$ cat config.mk
export PLATFORM = asap7
export DESIGN_NAME = banco_registro_param
export DESIGN_NICKNAME = d
export VERILOG_FILES = /design/src/rtl/banco_registro_param.sv
export SDC_FILE = /design/constraint.sdc
export NUM_CORES = 1
export LEC_CHECK = 0
export BUFFER_PORTS_ARGS = -buffer_cell BUFx2_ASAP7_75t_R
export CAP_MARGIN = 20
export CORE_ASPECT_RATIO = 1.1
export CORE_MARGIN = 2
export CORE_UTILIZATION = 50
export CORNER = WC
export DETAILED_ROUTE_END_ITERATION = 16
export PLACE_DENSITY = 0.7
export SLEW_MARGIN = 20
export SYNTH_ARGS = -nofsm -noshare
export SYNTH_HDL_FRONTEND = slang
export SYNTH_SLANG_ARGS = --single-unit
$ cat constraint.sdc
# times in ps, capacitances in fF
create_clock -name clk -period 450 [get_ports clk]
set_clock_uncertainty 5 [all_clocks]
set_input_delay 90 -clock clk [delete_from_list [all_inputs] [get_ports clk]]
set_output_delay 90 -clock clk [all_outputs]
set_load 0.5 [all_outputs]
$ cat src/rtl/banco_registro_param.sv
// Parametrised 2-read/1-write register bank with registered reads, per-entry written flags
// and a sequential clear engine. Optional same-edge forwarding under `BANCO_BYPASS_EN.
module banco_registro_param #(
  parameter int          DATA_W   = 4,
  parameter int          ADDR_W   = 3,
  parameter int unsigned INIT_VAL = 0
) (
  input  logic              clk,
  input  logic              rst,
  input  logic [ADDR_W-1:0] addrRa,
  input  logic [ADDR_W-1:0] addrRb,
  output logic [DATA_W-1:0] datOutRa,
  output logic [DATA_W-1:0] datOutRb,
  output logic              validA,
  output logic              validB,
  input  logic [ADDR_W-1:0] addrW,
  input  logic [DATA_W-1:0] datW,
  input  logic              RegWrite,
  input  logic              clr,
  output logic              busy,
  output logic              clrDone,
  output logic              stateDbg
);

  localparam int DEPTH = 1 << ADDR_W;
  localparam logic [DATA_W-1:0] INIT_D = DATA_W'(INIT_VAL);

  typedef enum logic {IDLE = 1'b0, CLEAR = 1'b1} state_t;

  state_t            state;
  logic [DATA_W-1:0] mem [DEPTH];
  logic [DEPTH-1:0]  flag;
  logic [ADDR_W-1:0] cnt;

  // Write handshake: the producer offers a write with RegWrite; it is accepted on the
  // edge where busy is low, and silently dropped (no state change) while busy is high.
  logic wrEn;
  assign wrEn     = RegWrite && !busy;
  assign stateDbg = (state == CLEAR);

  logic [DATA_W-1:0] nxtRa, nxtRb;
  logic              nxtVa, nxtVb;

  always_comb begin
    nxtRa = mem[addrRa];
    nxtVa = flag[addrRa];
    nxtRb = mem[addrRb];
    nxtVb = flag[addrRb];
`ifdef BANCO_BYPASS_EN
    // Writes and clears never coincide: a write needs busy low, a clear needs CLEAR.
    if (wrEn && addrW == addrRa) begin
      nxtRa = datW;
      nxtVa = 1'b1;
    end else if (state == CLEAR && cnt == addrRa) begin
      nxtRa = INIT_D;
      nxtVa = 1'b0;
    end
    if (wrEn && addrW == addrRb) begin
      nxtRb = datW;
      nxtVb = 1'b1;
    end else if (state == CLEAR && cnt == addrRb) begin
      nxtRb = INIT_D;
      nxtVb = 1'b0;
    end
`endif
  end

  always_ff @(posedge clk or negedge rst) begin
    if (!rst) begin
      for (int i = 0; i < DEPTH; i++) mem[i] <= INIT_D;
      flag     <= '0;
      datOutRa <= INIT_D;
      datOutRb <= INIT_D;
      validA   <= 1'b0;
      validB   <= 1'b0;
      state    <= IDLE;
      cnt      <= '0;
      busy     <= 1'b0;
      clrDone  <= 1'b0;
    end else begin
      datOutRa <= nxtRa;
      datOutRb <= nxtRb;
      validA   <= nxtVa;
      validB   <= nxtVb;
      clrDone  <= 1'b0;
      if (wrEn) begin
        mem[addrW]  <= datW;
        flag[addrW] <= 1'b1;
      end
      case (state)
        IDLE: begin
          if (clr) begin
            state <= CLEAR;
            cnt   <= '0;
            busy  <= 1'b1;
          end
        end
        CLEAR: begin
          mem[cnt]  <= INIT_D;
          flag[cnt] <= 1'b0;
          cnt       <= cnt + ADDR_W'(1);
          if (cnt == ADDR_W'(DEPTH - 1)) begin
            state   <= IDLE;
            busy    <= 1'b0;
            clrDone <= 1'b1;
          end
        end
        default: state <= IDLE;
      endcase
    end
  end

endmodule

==> results.json, run 1 <==
{
  "cts_root_buf": "BUFx2",
  "clk-insertion-delay-late_ps": 89,
  "drtPass1Iterations": 4,
  "r2r_start": "busy$_DFFE_PN0P_",
  "tightest_slew_ps": 148,
  "area_delta_synth_final_pct": 5.59,
  "status": "completed",
  "setup_tns_ps": 0,
  "yosysSeqAreaShare": 0.428,
  "die-height_um": 14.4,
  "start_util": 0.514,
  "rsz0062_at_grt": "false",
  "worstReg2RegEnd": "mem[27]$_DFF_PN0_",
  "min_period_over_period": 0.920,
  "cts.sinks": 56,
  "power_density_nw_per_um2": 8640,
  "worstPathMaxFanout": 10,
  "use_m4": 0.0194,
  "coreArea_um2": 96.4,
  "use_m3": 0.120,
  "power.total_mw": 0.452,
  "top_usage_layer": "M2",
  "io_buffers": 29,
  "yosys.area_share.simple": 0.217,
  "clkTransAtPathRegs_ps": 73,
  "cp-endpoint": "stateDbg",
  "ys.warnings.count": 1,
  "setup_violations": 0,
  "totalWireLength_um": 971,
  "hp-class": "input port to asynchronous set/reset pin",
  "drv_slew": 0,
  "ff2ff_path_depth": 4,
  "gp_congestion": 0.625,
  "grt_pass1_vias": 2867,
  "detail-route-antenna-nets": 0,
  "wire_per_inst_um": 2.01,
  "fmax_mhz": 2420,
  "vias_per_cell": 6.78,
  "grt_pass1_wl_um": 1510,
  "max_cap_viol_count": 0,
  "grtUsagem2": 0.139,
  "cts_tree": "built",
  "ir_worst_vdd_uv": 2660,
  "ys_ff_latch": 56,
  "drive_gt1_frac": 0.314,
  "reg2reg_slack_ps": 81,
  "chipWidth_um": 13.5,
  "pin_count": 30,
  "synth_area_um2": 49.5,
  "dp_cells": 476,
  "remaining_drc_errors": 0,
  "die_area_um2": 195,
  "crit_type": "flop to primary output",
  "netlist_top_cells_area": "DFFASRHQNx1, OA211x2, NAND2x1, BUFx3, INVx1",
  "dp_hpwl_um": 752,
  "critPathArrivalTime_ps": 319,
  "final.setup.worst_slack_ps": 35.9,
  "hold_buffers": 0,
  "synth_comb_area_leader": "simple AND/OR/NAND/NOR gates",
  "period_needed_ps": 414,
  "cts_setup_buffers": 0,
  "leakage_nw": 470,
  "synth_top_area_frac": 0.428,
  "synth.largest_area_cell": "DFFASRHQNx1",
  "final_util": 0.543,
  "synthDistinctLibCells": 24,
  "cts_buffer_depth": 2,
  "timing.final.hold_violations": 0,
  "cts_max_level": 2,
  "via_count": 3281,
  "worstPathRequired_ps": 355,
  "syn-instance-count": 362,
  "synth_xor_area_frac": 0.00647,
  "synth_fa_ha_area_frac": 0,
  "place_ws_ps": 83.0,
  "layoutNonFillerInstCount": 484,
  "num_antenna_cells": 0,
  "synth_compound_area_frac": 0.197,
  "cts-buffers-inserted": 5,
  "drtIter0Drc": 119,
  "slew_headroom": 0.539,
  "grtUsageTotal": 0.0603,
  "critPathLaunch": "stateDbg$_DFF_PN0_",
  "syn_avg_cell_area_um2": 0.137,
  "worst_setup_path_start_kind": "flop",
  "row_count": 38,
  "grt_overflow_total": 0,
  "fin_nets": 424,
  "cts-resized-gates": 0,
  "endpoint_kind": "primary output",
  "grt_max_degree": 41
}
-- stage by stage --
stage | cell area (um^2) | hold slack (ps)
after floorplan | 51.9 | 56.8
after CTS | 52.3 | 3.96
final | 52.3 | 4.21
after global routing | 52.3 | 0.0914
after detailed placement | 51.6 | 79.9
after global placement | 51.6 | 79.6
-- worst max-delay path, cell delays in order, from the launching register on --
cell         delay [ps]
DFFASRHQNx1         151
INVx1                42
BUFx2                37
-- sequential cells by signal (all words and copies together) (netlist names) --
| name | flops |
|---|---|
| busy | 1 |
| datOutRb | 4 |
| mem | 32 |
| flag | 8 |
| stateDbg | 1 |
| datOutRa | 4 |
| validB | 1 |
| validA | 1 |
| clrDone | 1 |
| cnt | 3 |
-- cells in the final DEF (no fill, tap or decap) --
| cell type | count |
|---|---|
| BUFx8 | 1 |
| BUFx2 | 37 |
| AND3x1 | 1 |
| AO32x1 | 2 |
| OA21x2 | 1 |
| AND2x2 | 8 |
| BUFx5 | 1 |
| AO21x1 | 2 |
| OR3x1 | 6 |
| OR4x1 | 19 |
| XNOR2x2 | 2 |
| NOR2x1 | 7 |
| TIEHIx1 | 56 |
| INVx2 | 2 |
| AOI21x1 | 6 |
| BUFx3 | 1 |
| DFFASRHQNx1 | 56 |
| NAND2x2 | 1 |
| NAND3x1 | 1 |
| OR2x2 | 1 |
| OA211x2 | 71 |
| BUFx6f | 2 |
| OAI22x1 | 2 |
| NAND2x1 | 74 |
| INVx1 | 48 |
-- how the worst min path moves through the flow --
stage	from	to	slack [ps]	cells after the start
2_1_floorplan	rst	busy$_DFFE_PN0P_	57	0
3_3_place_gp	flag[5]$_DFF_PN0_	flag[5]$_DFF_PN0_	80	1
3_5_place_dp	flag[5]$_DFF_PN0_	flag[5]$_DFF_PN0_	80	1
4_1_cts	rst	datOutRa[1]$_DFF_PN0_	4	1
5_1_grt	rst	datOutRb[2]$_DFF_PN0_	0.09	1
6_report	rst	datOutRb[2]$_DFF_PN0_	4	1
-- final cells by class --
| cell class | count | area, um^2 |
|---|---|---|
| Clock buffer | 8 | 0.685 |
| Fill cell | 527 | 44.1 |
| Inverter | 50 | 2.22 |
| Multi-Input combinational cell | 204 | 20.8 |
| Sequential cell | 56 | 21.2 |
| Tap cell | 76 | 2.22 |
| Tie cell | 56 | 2.45 |
| Timing Repair Buffer | 34 | 2.68 |
-- routing by layer --
| metal | up-vias | wire (um) |
|---|---|---|
| M7 | - | 0 |
| M6 | 0 | 0 |
| M5 | 0 | 23 |
| M4 | 22 | 104 |
| M3 | 203 | 487 |
| M2 | 1832 | 355 |
| M1 | 1224 | - |
-- Yosys cell counts --
cell and n:
NAND2x1 74, TIEHIx1 1, BUFx6f 13, INVx1 48, AO32x1 2, OA211x2 71, NAND3x1 1, OA21x2 1
NOR2x1 7, INVx2 2, BUFx2 4, AO21x1 2, AND2x2 8, AOI21x1 6, OR3x1 6, DFFASRHQNx1 56
OR2x2 1, BUFx4f 2, OR4x1 19, XNOR2x2 2, OAI22x1 2, AND3x1 1, BUFx3 32, NAND2x2 1
-- cell families (layout without fill, tap and decap cells) --
group | after synthesis | after routing
compound gates | 84 | 84
simple gates | 118 | 118
other cells | 1 | 56
flops | 56 | 56
xor+xnor | 2 | 2
buf+inv | 101 | 92
-- power breakdown --
| group | internal (mW) | switching, mW | leakage [nW] |
|---|---|---|---|
| clock network | 0.0182 | 0.0338 | 9.90 |
| registers | 0.168 | 0.0530 | 119 |
| logic | 0.0996 | 0.0786 | 341 |
Power figures use the tool's default switching activity.
==> inputs of run 2 (changes only) <==
Settings changed: BUFFER_PORTS_ARGS -buffer_cell BUFx2_ASAP7_75t_R to -buffer_cell BUFx4_ASAP7_75t_R.
==> run 2 against run 1 <==
Net effect: largest power group unchanged; sequential share of layout area decreased by 0.35 points; register-to-register slack improved by 6 ps; critical endpoint is now busy; cell count decreased by 0.62%; critical path type unchanged; cell area increased by 0.86%; sequential power about the same; clock-buffer cell count decreased by 2; worst hold slack improved by 13 ps; critical path depth unchanged.
==> results.json, run 2 (synthesis results as in run 1) <==
{
  "fmax_mhz": 2520,
  "use_m4": 0.0173,
  "max_cap_viol_count": 0,
  "top_usage_layer": "M2",
  "top_register": "mem",
  "grt_overflow_total": 0,
  "min_period_over_period": 0.881,
  "n_fill_cell": 522,
  "cts_buffer_depth": 2,
  "area_delta_synth_final_pct": 6.50,
  "p_sw_mw": 0.168,
  "wire_per_inst_um": 2.03,
  "via_count": 3249,
  "tightest_slew_ps": 205,
  "row_count": 38,
  "grt_max_degree": 57,
  "hold_ws_ps": 17.0,
  "drtIter0Drc": 133,
  "cts_max_level": 2,
  "dp_hpwl_um": 717,
  "worst_setup_path_start_kind": "flop",
  "clkTransAtPathRegs_ps": 81,
  "cts_tree": "built",
  "power_density_nw_per_um2": 8730,
  "chipWidth_um": 13.5,
  "gp_congestion": 0.583,
  "grt_pass1_wl_um": 1540,
  "cts.sinks": 56,
  "die_area_um2": 195,
  "p_comb_frac": 0.405,
  "crit_type": "flop to primary output",
  "endpoint_kind": "primary output",
  "grtUsageTotal": 0.0611,
  "cts-resized-gates": 0,
  "cts-buffers-inserted": 5,
  "setup_tns_ps": 0,
  "totalWireLength_um": 976,
  "critPathArrivalTime_ps": 302,
  "timing.final.hold_violations": 0,
  "slew_headroom": 0.359,
  "grtUsagem2": 0.148,
  "m2_length_um": 382,
  "internal_power_mw": 0.292,
  "cts_root_buf": "BUFx2",
  "hp-class": "input port to asynchronous set/reset pin",
  "io_buffers": 29,
  "setup_violations": 0,
  "status": "completed",
  "layout_common_cells": "NAND2x1, OA211x2, DFFASRHQNx1, TIEHIx1, INVx1",
  "largest_reg_flops": 32,
  "vias_per_cell": 6.75,
  "wl_m4_um": 89,
  "pwr-share-seq": 0.477,
  "period_needed_ps": 397,
  "final_util": 0.547,
  "worstPathRequired_ps": 355,
  "start_util": 0.514,
  "layoutNonFillerInstCount": 481,
  "ir_worst_vdd_uv": 2960,
  "dp_cells": 472,
  "grt_pass1_vias": 2851,
  "top_regs": "mem x32, flag x8",
  "use_m3": 0.119,
  "wl_m3_um": 485,
  "final_common_cell": "NAND2x1",
  "rsz0062_at_grt": "false",
  "worstPathMaxFanout": 3,
  "clk-insertion-delay-late_ps": 93,
  "clockPowerShare": 0.118,
  "drive_gt1_frac": 0.309,
  "pin_count": 30,
  "detail-route-antenna-nets": 0,
  "drv_slew": 0,
  "die-height_um": 14.4,
  "swShare": 0.365,
  "fin_nets": 421,
  "drtPass1Iterations": 3,
  "coreArea_um2": 96.4,
  "remaining_drc_errors": 0,
  "leakage_nw": 488,
  "num_antenna_cells": 0
}
==> run 2: worst max-delay path, cell delays in order, from the launching register on <==
cell and delay (ps):
DFFASRHQNx1 134, INVx1 33, BUFx4 42
==> run 2: layout make-up <==
cell class	count	area, um^2	area share
clock buffers	6	0.539	0.0102
clock inverters	2	0.175	0.00332
inverters	50	2.22	0.0420
multi-input cells	204	20.8	0.395
flip-flops and latches	56	21.2	0.402
well taps	76	2.22	0.0420
tie cells	56	2.45	0.0464
repair buffers	31	3.11	0.0589
==> run 2: repair_timing <==
action                     in CTS  in global routing
hold buffers                    0                  0
setup endpoints to repair       1                  0
setup buffers                   1                  0
==> run 2: path summary, 6_finish.rpt <==
path	from	to	slack, ps	cells after the start
worst max-delay path	busy$_DFFE_PN0P_	busy	53	2
worst min-delay path	rst	datOutRb[0]$_DFF_PN0_	17	1
worst max register to register	busy$_DFFE_PN0P_	mem[16]$_DFF_PN0_	87	4
worst min register to register	flag[5]$_DFF_PN0_	flag[5]$_DFF_PN0_	78	1
max in group asynchronous	rst	mem[0]$_DFF_PN0_	357	1
min in group clk	clr	cnt[2]$_DFFE_PN0P_	44	4
==> run 2: power groups by stage <==
stage / combinational (mW) / clock (mW) / sequential, mW
global placement: 0.179 / 0 / 0.226
CTS: 0.187 / 0.0549 / 0.219
floorplan: 0.209 / 0 / 0.208
global route: 0.198 / 0.0585 / 0.223
detailed placement: 0.182 / 0 / 0.226
finish: 0.186 / 0.0544 / 0.220
==> run 2: per-layer routing <==
metal  share of wire  vias up
M4             0.091       14
M5             0.018        0
M2              0.39     1817
M1                 -     1218
M7                 0        -
M3              0.50      200
M6                 0        0
==> run 2: metrics by stage <==
| stage | worst slack (ps) | area, um^2 | total power, mW |
|---|---|---|---|
| global route | 35.7 | 52.8 | 0.479 |
| floorplan | 110 | 51.9 | 0.417 |
| CTS | 51.0 | 52.8 | 0.461 |
| detailed placement | 92.1 | 52.0 | 0.407 |
| global placement | 94.4 | 52.0 | 0.404 |
| finish | 53.4 | 52.8 | 0.460 |
==> inputs of run 3 (changes only) <==
Settings changed: BUFFER_PORTS_ARGS -buffer_cell BUFx4_ASAP7_75t_R to unset, DONT_BUFFER_PORTS set to 1.
Clock period 450 ps to 350 ps, I/O delays scaled along.
==> run 3 against run 2 <==
Net effect: critical endpoint is now mem[7]$_DFF_PN0_; clock power rose by 21%; core utilization fell by 0.88 points; power rose by 25%.
==> results.json, run 3 (synthesis results as in run 1) <==
{
  "power_density_nw_per_um2": 11000,
  "crit_type": "flop to flop",
  "rsz0062_at_grt": "true",
  "worst_setup_path_start_kind": "flop",
  "detail-route-antenna-nets": 0,
  "chipWidth_um": 13.5,
  "fin_nets": 416,
  "ff2ff_path_depth": 4,
  "totalWireLength_um": 987,
  "reg2reg_slack_ps": 4,
  "start_util": 0.514,
  "slew_headroom": 0.588,
  "tightest_slew_ps": 132,
  "fmax_mhz": 2890,
  "cp-endpoint": "mem[7]$_DFF_PN0_",
  "drtIter0Drc": 81,
  "pin_count": 30,
  "worstReg2RegEnd": "mem[7]$_DFF_PN0_",
  "grt_pass1_vias": 2815,
  "worstPathMaxFanout": 9,
  "clkTransAtPathRegs_ps": 81,
  "cts_max_level": 2,
  "endpoint_kind": "flop",
  "gp_congestion": 0.594,
  "vias_per_cell": 6.98,
  "hp-class": "input port to flop",
  "period_needed_ps": 346,
  "cts_buffer_depth": 2,
  "clk-insertion-delay-late_ps": 93,
  "final_common_cell": "NAND2x1",
  "r2r_start": "busy$_DFFE_PN0P_",
  "top_register": "mem",
  "cts_tree": "built",
  "drive_gt1_frac": 0.315,
  "min_period_over_period": 0.988,
  "setup_violations": 0,
  "grt_max_degree": 57,
  "io_buffers": 0,
  "grt_pass1_wl_um": 1480,
  "worstPathRequired_ps": 413,
  "status": "completed",
  "min_from": "RegWrite",
  "critPathLaunch": "busy$_DFFE_PN0P_",
  "num_antenna_cells": 0,
  "min_delay_path_depth": 3,
  "remaining_drc_errors": 0,
  "ir_worst_vdd_uv": 3140,
  "wire_per_inst_um": 2.07,
  "area_delta_synth_final_pct": 4.80,
  "hold_ws_ps": 4.98,
  "n_fill_cell": 520,
  "die-height_um": 14.4,
  "top_regs": "mem x32, flag x8",
  "cts_root_buf": "BUFx2",
  "grt_overflow_total": 0,
  "coreArea_um2": 96.4,
  "die_area_um2": 195,
  "dp_hpwl_um": 713,
  "grtUsageTotal": 0.0595,
  "cts.sinks": 56,
  "drv_slew": 0,
  "drtPass1Iterations": 4,
  "layout_common_cells": "NAND2x1, OA211x2, DFFASRHQNx1, TIEHIx1, INVx1",
  "row_count": 38,
  "setup_tns_ps": 0,
  "max_cap_viol_count": 0,
  "largest_reg_flops": 32,
  "timing.final.hold_violations": 0,
  "critPathArrivalTime_ps": 409,
  "leakage_nw": 470,
  "cts-buffers-inserted": 5,
  "via_count": 3322
}
run 3: per-layer routing:
metal	wire length [um]	share of wire	GRT usage
M4	142	0.14	0.0259
M2	333	0.34	0.132
M3	480	0.49	0.116
M5	30	0.030	0.0181
M7	0	0	0
M6	0	0	0
run 3: through the flow:
stage          instance area [um^2]  cells   util  power, mW  worst slack [ps]
2_1_floorplan                  51.9    417      -      0.536              9.85
3_3_place_gp                   49.5    449  0.514      0.495              8.37
3_5_place_dp                   49.5    449  0.514      0.498              6.40
4_1_cts                        51.5    471  0.534      0.572             0.386
5_1_grt                        51.9    476  0.539      0.596             -7.42
6_report                       51.9    476  0.539      0.573              4.07
run 3: critical path, stage by stage, from the launching register on:
cell	delay [ps]
DFFASRHQNx1	127
NAND3x1	40
OR3x2	83
NAND2x1	25
OA211x2	42
run 3: power by group:
group          internal (mW)  switching [mW]
Combinational          0.127           0.103
Clock                 0.0160          0.0497
Sequential             0.217          0.0604
run 3: cell type report:
type / instances / area (um^2) / area share
tie: 56 / 2.45 / 0.0472
sequential: 56 / 21.2 / 0.409
tap: 76 / 2.22 / 0.0427
clock buffer: 5 / 0.365 / 0.00702
inverter: 50 / 2.23 / 0.0430
multi-input combinational: 205 / 21.0 / 0.405
timing repair buffer: 25 / 2.14 / 0.0413
clock inverter: 3 / 0.277 / 0.00534
run 3: how the worst min path moves through the flow:
| stage | endpoint | slack, ps |
|---|---|---|
| 2_1_floorplan | busy$_DFFE_PN0P_ | 37 |
| 3_5_place_dp | datOutRb[0]$_DFF_PN0_ | 39 |
| 6_report | flag[5]$_DFF_PN0_ | 5 |
| 5_1_grt | flag[5]$_DFF_PN0_ | 0.3 |
| 3_3_place_gp | flag[3]$_DFF_PN0_ | 40 |
| 4_1_cts | flag[5]$_DFF_PN0_ | 0.5 |
run 3: what timing repair did:
action / CTS / global route
pin swaps: 0 / 3
endpoints found under the setup margin: 11 / 23
setup buffers: 2 / 1
hold buffers: 12 / 3
hold endpoints to repair: 96 / 2
cloned: 0 / 1
